<file path="config.mk">
export PLATFORM = ihp-sg13g2
export DESIGN_NAME = row_scan_ctrl
export DESIGN_NICKNAME = d
export VERILOG_FILES = /design/src/rtl/row_scan_pkg.sv /design/src/rtl/scan_timer.sv /design/src/rtl/row_scan_ctrl.sv
export SDC_FILE = /design/constraint.sdc
export NUM_CORES = 1
export LEC_CHECK = 0
export BUFFER_PORTS_ARGS = -buffer_cell sg13g2_buf_4
export CELL_PAD_IN_SITES_DETAIL_PLACEMENT = 1
export CELL_PAD_IN_SITES_GLOBAL_PLACEMENT = 2
export CORE_MARGIN = 17
export CORE_UTILIZATION = 40
export CTS_BUF_LIST = sg13g2_buf_8
export CTS_CLUSTER_DIAMETER = 100
export DETAILED_ROUTE_END_ITERATION = 12
export PLACE_DENSITY = 0.83
export SLEW_MARGIN = 30
export SYNTH_ARGS = -nofsm -noshare
export SYNTH_HDL_FRONTEND = slang
export SYNTH_SLANG_ARGS = --single-unit
</file>
<file path="constraint.sdc">
create_clock -name clk -period 3.7 [get_ports clk]
set_input_delay 0.185 -clock clk [delete_from_list [all_inputs] [get_ports clk]]
set_output_delay 0.185 -clock clk [all_outputs]
set_load 0.005 [all_outputs]
</file>
<file path="src/rtl/row_scan_pkg.sv">
// Shared types and constants for the row scan controller and its timer.
package row_scan_pkg;

  localparam int NUM_ROWS = 8;
  localparam int SEL_W    = 3;

  // Index of the final row of a sweep; reaching its end decides stop vs wrap.
  localparam logic [SEL_W-1:0] LAST_ROW = SEL_W'(NUM_ROWS - 1);

  typedef enum logic [1:0] {
    IDLE   = 2'd0,
    ACTIVE = 2'd1,
    BLANK  = 2'd2
  } scan_state_e;

  // Width needed to hold either a dwell or a blank count in one shared timer.
  function automatic int max_w(input int a, input int b);
    return (a > b) ? a : b;
  endfunction

endpackage

</file>
<file path="src/rtl/scan_timer.sv">
// Down-counter shared by the dwell and blank phases. Loading N gives N+1
// cycles before tc is seen, so callers load (length - 1).
module scan_timer
  import row_scan_pkg::*;
#(
  parameter int W = 8
) (
  input  logic         clk,
  input  logic         rst,
  input  logic         load,
  input  logic         dec,
  input  logic [W-1:0] load_val,
  output logic         tc
);

  logic [W-1:0] cnt;

  // Load has priority; decrement saturates at zero so tc stays asserted.
  always_ff @(posedge clk) begin
    if (rst)
      cnt <= '0;
    else if (load)
      cnt <= load_val;
    else if (dec && (cnt != '0))
      cnt <= cnt - W'(1);
  end

  assign tc = (cnt == '0);

endmodule

</file>
<file path="src/rtl/row_scan_ctrl.sv">
// Row scan controller: steps a 3-to-8 decoder through eight rows with a
// programmable dwell per row and an enable-off blank gap between rows.
// sel/en connect straight to the decoder select and enable pins.
module row_scan_ctrl
  import row_scan_pkg::*;
#(
  parameter int DWELL_W = 8,
  parameter int BLANK_W = 4
) (
  input  logic               clk,
  input  logic               rst,
  input  logic               start,
  input  logic               stop,
  input  logic               mode,
  input  logic [DWELL_W-1:0] dwell,
  input  logic [BLANK_W-1:0] blank,
  output logic [SEL_W-1:0]   sel,
  output logic               en,
  output logic               busy,
  output logic               row_strobe,
  output logic               done
);

  localparam int TW = max_w(DWELL_W, BLANK_W);

  scan_state_e        state, state_n;
  logic [SEL_W-1:0]   sel_n, sel_inc;
  logic               en_n, busy_n, strobe_n, done_n;

  // Settings captured at start; live inputs are ignored while a sweep runs.
  logic               mode_q;
  logic [DWELL_W-1:0] dwell_q;
  logic [BLANK_W-1:0] blank_q;
  logic               cfg_load;

  logic               tmr_load, tmr_dec, tmr_tc;
  logic [TW-1:0]      tmr_val;
  logic [TW-1:0]      dwell_m1_in, dwell_m1_q, blank_m1_q;

  // dwell=0 behaves as a one-cycle dwell, so both 0 and 1 load zero.
  assign dwell_m1_in = (dwell   == '0) ? '0 : TW'(dwell)   - TW'(1);
  assign dwell_m1_q  = (dwell_q == '0) ? '0 : TW'(dwell_q) - TW'(1);
  // Only used when blank_q is non-zero, so no underflow case.
  assign blank_m1_q  = TW'(blank_q) - TW'(1);

  scan_timer #(.W(TW)) u_timer (
    .clk      (clk),
    .rst      (rst),
    .load     (tmr_load),
    .dec      (tmr_dec),
    .load_val (tmr_val),
    .tc       (tmr_tc)
  );

  // Next-state and next-output decode; every output is then registered.
  always_comb begin
    state_n  = state;
    sel_n    = sel;
    en_n     = 1'b0;
    strobe_n = 1'b0;
    done_n   = 1'b0;
    tmr_load = 1'b0;
    tmr_dec  = 1'b0;
    tmr_val  = '0;
    cfg_load = 1'b0;
    sel_inc  = sel + SEL_W'(1);   // wraps 7 -> 0 for continuous mode

    case (state)
      IDLE: begin
        sel_n = '0;
        // stop outranks start
        if (start && !stop) begin
          cfg_load = 1'b1;
          state_n  = ACTIVE;
          en_n     = 1'b1;
          strobe_n = 1'b1;
          tmr_load = 1'b1;
          tmr_val  = dwell_m1_in;
        end
      end

      ACTIVE: begin
        if (stop) begin
          state_n = IDLE;
          sel_n   = '0;
        end else if (!tmr_tc) begin
          en_n    = 1'b1;
          tmr_dec = 1'b1;
        end else if ((sel == LAST_ROW) && !mode_q) begin
          // single sweep finished: no trailing blank after the last row
          state_n = IDLE;
          sel_n   = '0;
          done_n  = 1'b1;
        end else if (blank_q != '0) begin
          // blank keeps the previous row index on sel
          state_n  = BLANK;
          tmr_load = 1'b1;
          tmr_val  = blank_m1_q;
        end else begin
          sel_n    = sel_inc;
          en_n     = 1'b1;
          strobe_n = 1'b1;
          tmr_load = 1'b1;
          tmr_val  = dwell_m1_q;
        end
      end

      BLANK: begin
        if (stop) begin
          state_n = IDLE;
          sel_n   = '0;
        end else if (!tmr_tc) begin
          tmr_dec = 1'b1;
        end else begin
          state_n  = ACTIVE;
          sel_n    = sel_inc;
          en_n     = 1'b1;
          strobe_n = 1'b1;
          tmr_load = 1'b1;
          tmr_val  = dwell_m1_q;
        end
      end

      default: begin
        state_n = IDLE;
        sel_n   = '0;
      end
    endcase

    busy_n = (state_n != IDLE);
  end

  // State and registered outputs.
  always_ff @(posedge clk) begin
    if (rst) begin
      state      <= IDLE;
      sel        <= '0;
      en         <= 1'b0;
      busy       <= 1'b0;
      row_strobe <= 1'b0;
      done       <= 1'b0;
    end else begin
      state      <= state_n;
      sel        <= sel_n;
      en         <= en_n;
      busy       <= busy_n;
      row_strobe <= strobe_n;
      done       <= done_n;
    end
  end

  // Sweep settings, captured only on an accepted start.
  always_ff @(posedge clk) begin
    if (rst) begin
      mode_q  <= 1'b0;
      dwell_q <= '0;
      blank_q <= '0;
    end else if (cfg_load) begin
      mode_q  <= mode;
      dwell_q <= dwell;
      blank_q <= blank;
    end
  end

endmodule
</file>
==> results of run 1 <==
==> power by group through the flow <==
stage               Clock (mW)  Sequential, mW  Combinational [mW]
finish                   0.276           0.475               0.133
global route             0.298           0.477               0.150
CTS                      0.282           0.475               0.132
detailed placement           0           0.478               0.131
global placement             0           0.478               0.131
floorplan                    0           0.475              0.0904
==> cells by family after synthesis <==
family | share of synthesized area
AO/OA/AOI/OAI | 0.219
XOR/XNOR | 0.0251
buffers and inverters | 0.0398
flip-flops | 0.424
other | 0.00209
AND/OR/NAND/NOR | 0.290
==> sequential cells by signal, summed over array words and instances, names as in the netlist <==
register     flops
blank_q          4
busy             1
done             1
dwell_q          8
en               1
mode_q           1
row_strobe       1
sel              3
state            2
u_timer.cnt      8
==> through the flow <==
step	hold slack [ps]	utilization	cells	instance area, sq um
detailed placement	297	0.476	296	4000
floorplan	278	-	272	3680
global placement	293	0.476	296	4000
global route	176	0.503	307	4230
CTS	173	0.503	307	4230
finish	177	0.503	307	4230
==> cell type report <==
cell class	instances	area [sq um]	area share
Sequential cell	30	1470	0.348
Clock buffer	9	212	0.0502
Inverter	9	49.0	0.0116
Multi-Input combinational cell	193	1850	0.438
Tie cell	30	218	0.0515
Clock inverter	2	10.9	0.00258
Timing Repair Buffer	34	414	0.0979
==> cells in the mapped netlist (3+ instances only) <==
cell	instances
nor2b_1	13
or3_1	4
nor4_1	5
a21oi_1	33
xnor2_1	5
nand4_1	3
nand2_1	33
a22oi_1	8
dfrbpq_1	30
a221oi_1	8
o21ai_1	20
nor3_1	8
a21o_1	6
buf_1	7
nor2_1	20
inv_1	9
nand2b_1	5
and2_1	5
nand3_1	4
==> critical path: stages (launching register included) <==
cell and delay [ps]:
dfrbpq_1 220, nor4_2 290, nand4_1 150, a221oi_1 420, buf_1 250, nor3_1 80
a221oi_1 150
==> cell usage in the layout (no fill, tap or decap), types with 9 or more instances in the layout <==
| master | n |
|---|---|
| nand2_1 | 33 |
| a21oi_1 | 33 |
| dfrbpq_1 | 30 |
| tiehi | 30 |
| buf_4 | 23 |
| nor2_1 | 20 |
| o21ai_1 | 20 |
| nor2b_1 | 13 |
| inv_1 | 11 |
| buf_1 | 11 |
| buf_8 | 9 |
==> routing by layer <==
layer / global-route usage / share of wire / wire [um] / vias to the layer above
Metal1: - / - / - / 983
Metal5: 0 / 0 / 0 / -
Metal3: 0.117 / 0.48 / 3530 / 8
Metal4: 0 / 0.0060 / 44 / 0
Metal2: 0.160 / 0.51 / 3730 / 853
==> path summary, 6_finish.rpt <==
kind	start	end	slack [ps]	cells after the start
worst max-delay path	u_timer.cnt[2]	u_timer.cnt[2]	1980	6
worst min-delay path	rst	dwell_q[0]	180	2
worst max register to register	u_timer.cnt[2]	u_timer.cnt[2]	1980	6
worst min register to register	mode_q	mode_q	300	2
==> impl_metrics.tcl, run 1 <==
set metrics [dict create \
    cts_buffers 9 \
    grt_first_pass_wirelength_um 12200 \
    syn_to_final_growth_pct 21.9 \
    clock_latency_ps 170 \
    p_int_mw 0.697 \
    hpwl_um 5810 \
    grt_overflow 0 \
    synth.distinct_cells 31 \
    drtIter0Drc 61 \
    ys.flop_type "dfrbpq_1" \
    initial_core_util 0.413 \
    cts_sinks 30 \
    synth_top_area_share 0.424 \
    cts_buffer_depth 2 \
    syn-instance-count 243 \
    route.detailed.drc 0 \
    cts_resized 0 \
    ys_seq_area_frac 0.424 \
    period_share 0.466 \
    hold_viol_final 0 \
    switchingPower_mw 0.187 \
    combPwrFrac 0.151 \
    vias 1844 \
    layout-drive-gt1-share 0.127 \
    gp_congestion 0.468 \
    io_pins 24 \
    tns_ps 0 \
    cts_tree "built" \
    power.total_mw 0.884 \
    pre_cts_ws_ps 2000 \
    holdCritPathClass "in -> reg" \
    nNetsFinal 324 \
    dieArea_sq_um 16200 \
    ys_seq_elements 30 \
    rsz0062_at_grt "false" \
    fin_ws_ps 1980 \
    grt_usage 0.0680 \
    grt_pass1_vias 2048 \
    p_seq_frac 0.537 \
    fin_crit_ps 1720 \
    avgViaCountPerCell 6.01 \
    yosys_warnings 1 \
    diodes 0 \
    max-vdd-ir-drop_uv 2210 \
    end_kind "flip-flop" \
    leakage_nw 251 \
    crit_type "reg -> reg" \
    yosysTopAreaCell "dfrbpq_1" \
    max_cap_viol_count 0 \
    grt_start_max_net_pins 9 \
    num_rows 24 \
    syn-cell-area_sq_um 3470 \
    crit_required_ps 3710 \
    wl_per_cell_um 23.8 \
    ys_top_cells_by_area "dfrbpq_1, a21oi_1, nand2_1, o21ai_1, nor2_1" \
    n_tap_cell 0 \
    drtPass1Iterations 4 \
    power-per-cell-area_nw_per_um2 209 \
    worst_pin_slew_ps 450 \
    cts_root_buf "buf_8" \
    finClkSkew_ps 4.01 \
    wl_um 7300 \
    numPortBuffers 23 \
    fanout_violations 0 \
    die_h_um 127 \
    nFillCells 612 \
    status "finished, final reports clean" \
    postRouteAntennaNets 0 \
    syn_area_per_cell_sq_um 14.3 \
    cts-htree-levels 3 \
    die_w_um 127 \
    max_slew_margin 0.821 \
    clk_pin_slew_ps 20 \
    fmax_ghz 0.580 \
    crit_path_start_kind "flip-flop" \
    core_area_sq_um 8400 \
    slew_violations 0 \
    swShare 0.212 \
    antenna_found_initial 0 \
    setup_viol 0 \
    post-cts-setup-buffers 0 \
    cts_hold_buf 0 \
    cp.arrival_ps 1740 \
    path_max_fanout 8 \
    clkPwrFrac 0.312 \
]
(Power assumes the default switching activity.)
==> run 2: changes to the inputs <==
--- a/config.mk
+++ b/config.mk
@@ -9,11 +9,11 @@
 export CELL_PAD_IN_SITES_DETAIL_PLACEMENT = 1
 export CELL_PAD_IN_SITES_GLOBAL_PLACEMENT = 2
 export CORE_MARGIN = 17
-export CORE_UTILIZATION = 40
+export CORE_UTILIZATION = 35
 export CTS_BUF_LIST = sg13g2_buf_8
 export CTS_CLUSTER_DIAMETER = 100
 export DETAILED_ROUTE_END_ITERATION = 12
-export PLACE_DENSITY = 0.83
+export PLACE_DENSITY = 0.76
 export SLEW_MARGIN = 30
 export SYNTH_ARGS = -nofsm -noshare
 export SYNTH_HDL_FRONTEND = slang
==> constraint.sdc (replaced) <==
create_clock -name clk -period 1.4 [get_ports clk]
set_input_delay 0.07 -clock clk [delete_from_list [all_inputs] [get_ports clk]]
set_output_delay 0.07 -clock clk [all_outputs]
set_load 0.005 [all_outputs]
==> run 2 against run 1 <==
  * Clock power grew to 2.7 times the previous value
  * Sequential share of layout area is 2.1 points lower
  * Utilization is 2.1 points lower
  * Combinational power grew to 3.1 times the previous value
  * Die area is 10% higher
  * Global-route usage hardly changed
==> impl_metrics.tcl, run 2 (synthesis results as in run 1) <==
set metrics [dict create \
    avgViaCountPerCell 5.80 \
    grt_usage 0.0680 \
    cts_tree "built" \
    gp_congestion 0.469 \
    wl_per_cell_um 24.5 \
    drtIter0Drc 104 \
    crit_required_ps 1430 \
    gr-max-usage-layer "Metal2" \
    n_tap_cell 0 \
    power-per-cell-area_nw_per_um2 531 \
    io_pins 24 \
    drtPass1Iterations 4 \
    fmax_ghz 0.739 \
    nNetsFinal 358 \
    nFillCells 699 \
    period_share 0.967 \
    cp.arrival_ps 1380 \
    grt_start_max_net_pins 9 \
    slew_violations 0 \
    core_area_sq_um 9340 \
    metal4_usage 0 \
    cts_hold_buf 0 \
    initial_core_util 0.371 \
    worst_pin_slew_ps 218 \
    clock_latency_ps 170 \
    crit_type "reg -> reg" \
    final_core_util 0.482 \
    final_cell_mix "buf_1, nand2_1, a21oi_1" \
    crit_path_start_kind "flip-flop" \
    dieArea_sq_um 17800 \
    cts_buffer_depth 2 \
    cts_buffers 9 \
    path_max_fanout 4 \
    die_w_um 134 \
    numPortBuffers 23 \
    layout_commonest_cell "buf_1" \
    grt_overflow 0 \
    rsz0062_at_grt "true" \
    gr-usage-metal2 0.160 \
    max-vdd-ir-drop_uv 4630 \
    route.detailed.drc 0 \
    holdCritPathClass "in -> reg" \
    syn_to_final_growth_pct 29.9 \
    cts_sinks 30 \
    reg.largest.list "dwell_q (8), u_timer.cnt (8), blank_q (4)" \
    end_kind "flip-flop" \
    clk_pin_slew_ps 30 \
    max_cap_viol_count 0 \
    num_rows 25 \
    hpwl_um 6590 \
    grt_first_pass_wirelength_um 13300 \
    gr-usage-metal3 0.116 \
    fanout_violations 0 \
    vias 1979 \
    hold_viol_final 0 \
    cts-htree-levels 3 \
    postRouteAntennaNets 0 \
    layout-drive-gt1-share 0.144 \
    cts_root_buf "buf_8" \
    placed_cell_area_sq_um 4230 \
    status "finished, final reports clean" \
    fin_crit_ps 1350 \
    grt_pass1_vias 2135 \
    leakage_nw 289 \
    antenna_found_initial 0 \
    finClkSkew_ps 4.03 \
    die_h_um 134 \
    diodes 0 \
    fin_hold_ws_ps 67.9 \
    setup_viol 0 \
    max_slew_margin 0.913 \
    final_area_sq_um 4510 \
    wl_um 8360 \
]
run 2: timing repair:
action / in CTS / in global routing
setup buffers: 0 / 3
setup endpoints to repair: 1 / 16
resized for setup: 1 / 6
pin swaps: 0 / 10
run 2: cell type report:
cell class,instances,area [sq um],area share
clock inverters,2,10.9,0.00242
multi-input cells,193,1870,0.416
flip-flops and latches,30,1470,0.327
tie cells,30,218,0.0483
repair buffers,68,671,0.149
inverters,9,49.0,0.0109
clock buffers,9,212,0.0471
run 2: critical path, stage by stage (launching register included):
cell	delay, ps
dfrbpq_1	210
nor2b_2	140
buf_2	100
nand2b_1	80
buf_1	120
nor4_2	190
a21o_1	150
o21ai_1	70
a221oi_1	160
run 2: report_power, final:
part           switching, mW  internal, mW  total [mW]
sequential            0.0251          1.22        1.25
combinational          0.237         0.173       0.409
clock                  0.260         0.474       0.735
run 2: through the flow:
step	setup TNS, ps	setup slack, ps	power (mW)	instances
6_report	0	46.7	2.39	341
5_1_grt	-120	-28.4	2.51	341
4_1_cts	0	5.23	2.40	338
3_5_place_dp	0	4.51	1.65	327
3_3_place_gp	0	40.0	1.65	327
2_1_floorplan	0	123	1.49	272
run 2: final timing paths:
kind,slack (ps),start,end,cells past startpoint
setup / recovery,50,state[0],u_timer.cnt[2],8
hold / removal,70,rst,u_timer.cnt[0],2
setup reg to reg,50,state[0],u_timer.cnt[2],8
hold reg to reg,320,dwell_q[7],dwell_q[7],2
run 2: routing by layer:
metal / up-vias / wire, um
Metal1: 1052 / -
Metal2: 893 / 4310
Metal3: 32 / 3840
Metal4: 2 / 208
Metal5: - / 1
==> run 3: changes to the inputs <==
--- a/config.mk
+++ b/config.mk
@@ -6,7 +6,7 @@
 export NUM_CORES = 1
 export LEC_CHECK = 0
 export BUFFER_PORTS_ARGS = -buffer_cell sg13g2_buf_4
-export CELL_PAD_IN_SITES_DETAIL_PLACEMENT = 1
+export CELL_PAD_IN_SITES_DETAIL_PLACEMENT = 0
 export CELL_PAD_IN_SITES_GLOBAL_PLACEMENT = 2
 export CORE_MARGIN = 17
 export CORE_UTILIZATION = 35
==> run 3 against run 2 <==
  * Sequential power barely moved
  * Hold slack got worse by 6.3 ps
  * Critical path depth fell by 1
  * Non-clock buffer count rose by 1
  * First-iteration DRC count fell by 21%
  * Register-to-register slack improved by 50 ps
==> impl_metrics.tcl, run 3 (synthesis results as in run 1) <==
set metrics [dict create \
    antenna_found_initial 0 \
    avgViaCountPerCell 5.63 \
    n_tap_cell 0 \
    nNetsFinal 359 \
    status "finished, final reports clean" \
    cts_root_buf "buf_8" \
    cts-htree-levels 3 \
    path_max_fanout 7 \
    fin_hold_ws_ps 61.6 \
    core_area_sq_um 9340 \
    diodes 0 \
    leakage_nw 317 \
    gp_congestion 0.469 \
    fin_crit_ps 1300 \
    num_rows 25 \
    grt_overflow 0 \
    setup_viol 0 \
    worst_pin_slew_ps 209 \
    period_share 0.931 \
    wl_per_cell_um 21.6 \
    r2r-end "u_timer.cnt[6]" \
    rsz0062_at_grt "false" \
    slew_violations 0 \
    reg.largest.list "dwell_q (8), u_timer.cnt (8), blank_q (4)" \
    die_w_um 134 \
    tns_ps 0 \
    cp.arrival_ps 1340 \
    grt_usage 0.0622 \
    layout_commonest_cell "buf_1" \
    postRouteAntennaNets 0 \
    reg2reg_depth 7 \
    end_kind "flip-flop" \
    fmax_ghz 0.767 \
    hpwl_um 5970 \
    numPortBuffers 23 \
    clock_latency_ps 170 \
    crit_type "reg -> reg" \
    finClkSkew_ps 3.46 \
    max_cap_viol_count 0 \
    wl_um 7390 \
    initial_core_util 0.371 \
    pre_cts_ws_ps 6.69 \
    max_slew_margin 0.917 \
    drtPass1Iterations 4 \
    clk_pin_slew_ps 30 \
    cts_sinks 30 \
    r2r-start "u_timer.cnt[2]" \
    io_pins 24 \
    final_cell_mix "buf_1, nand2_1, a21oi_1" \
    holdCritPathClass "in -> reg" \
    crit_path_start_kind "flip-flop" \
    grt_pass1_vias 2027 \
    crit_required_ps 1430 \
    fin_ws_ps 97.0 \
    layout-drive-gt1-share 0.137 \
    power-per-cell-area_nw_per_um2 529 \
    die_h_um 134 \
    vias 1927 \
    cts_tree "built" \
    drtIter0Drc 82 \
    dieArea_sq_um 17800 \
    cts_buffers 9 \
    grt_start_max_net_pins 9 \
    fanout_violations 0 \
    whs_path_depth 2 \
    hold_viol_final 0 \
    grt_first_pass_wirelength_um 12100 \
    cts_buffer_depth 2 \
    route.detailed.drc 0 \
    max-vdd-ir-drop_uv 6960 \
    crit_path_end "u_timer.cnt[6]" \
    syn_to_final_growth_pct 29.9 \
    cp-startpoint "u_timer.cnt[2]" \
    reg2reg_slack_ps 100 \
]
[run 3: cell type report]
class	count	area (sq um)
fillers	592	4840
inverters	9	49.0
tie cells	30	218
clock buffers	9	212
flip-flops and latches	30	1470
multi-input cells	193	1860
repair buffers	69	677
clock inverters	2	10.9
[run 3: worst min path at each step]
stage | from | end | slack (ps)
after detailed placement | rst | u_timer.cnt[2] | 240
final | rst | u_timer.cnt[2] | 60
after CTS | rst | u_timer.cnt[2] | 50
after floorplan | blank[0] | blank_q[0] | 180
after global placement | blank[1] | blank_q[1] | 240
after global routing | rst | u_timer.cnt[2] | 50
[run 3: what timing repair did]
| item | in CTS | in global routing |
|---|---|---|
| pin swaps | 0 | 6 |
| hold buffers | 0 | 0 |
| endpoints found under the setup margin | 1 | 9 |
| resized for setup | 1 | 5 |
| setup buffers | 0 | 4 |
[run 3: per-stage QoR]
stage | util | total power [mW] | std cells | cell area (sq um)
after floorplan | - | 1.49 | 272 | 3680
after global placement | 0.453 | 1.65 | 327 | 4230
after detailed placement | 0.453 | 1.65 | 327 | 4230
after CTS | 0.477 | 2.39 | 338 | 4460
after global routing | 0.482 | 2.49 | 342 | 4500
final | 0.482 | 2.38 | 342 | 4500
[run 3: power by group]
group          total, mW  internal, mW  switching (mW)
logic              0.400         0.173           0.227
registers           1.25          1.23          0.0241
clock network      0.733         0.474           0.258
total               2.38          1.87           0.509
[run 3: critical path: stages, from the launching register on]
cell      delay (ps)
dfrbpq_1         200
nor4_2           170
nand4_1          140
a221oi_1         210
buf_2            160
a21o_1            80
a22oi_1           70
a221oi_1         130
[run 3: layer usage]
| layer | track usage | wire length (um) | part of all wire | vias to the layer above |
|---|---|---|---|---|
| Metal1 | - | - | - | 1053 |
| Metal4 | 0 | 46 | 0.0062 | 0 |
| Metal3 | 0.107 | 3640 | 0.49 | 12 |
| Metal2 | 0.146 | 3710 | 0.50 | 862 |
| Metal5 | 0 | 0 | 0 | - |
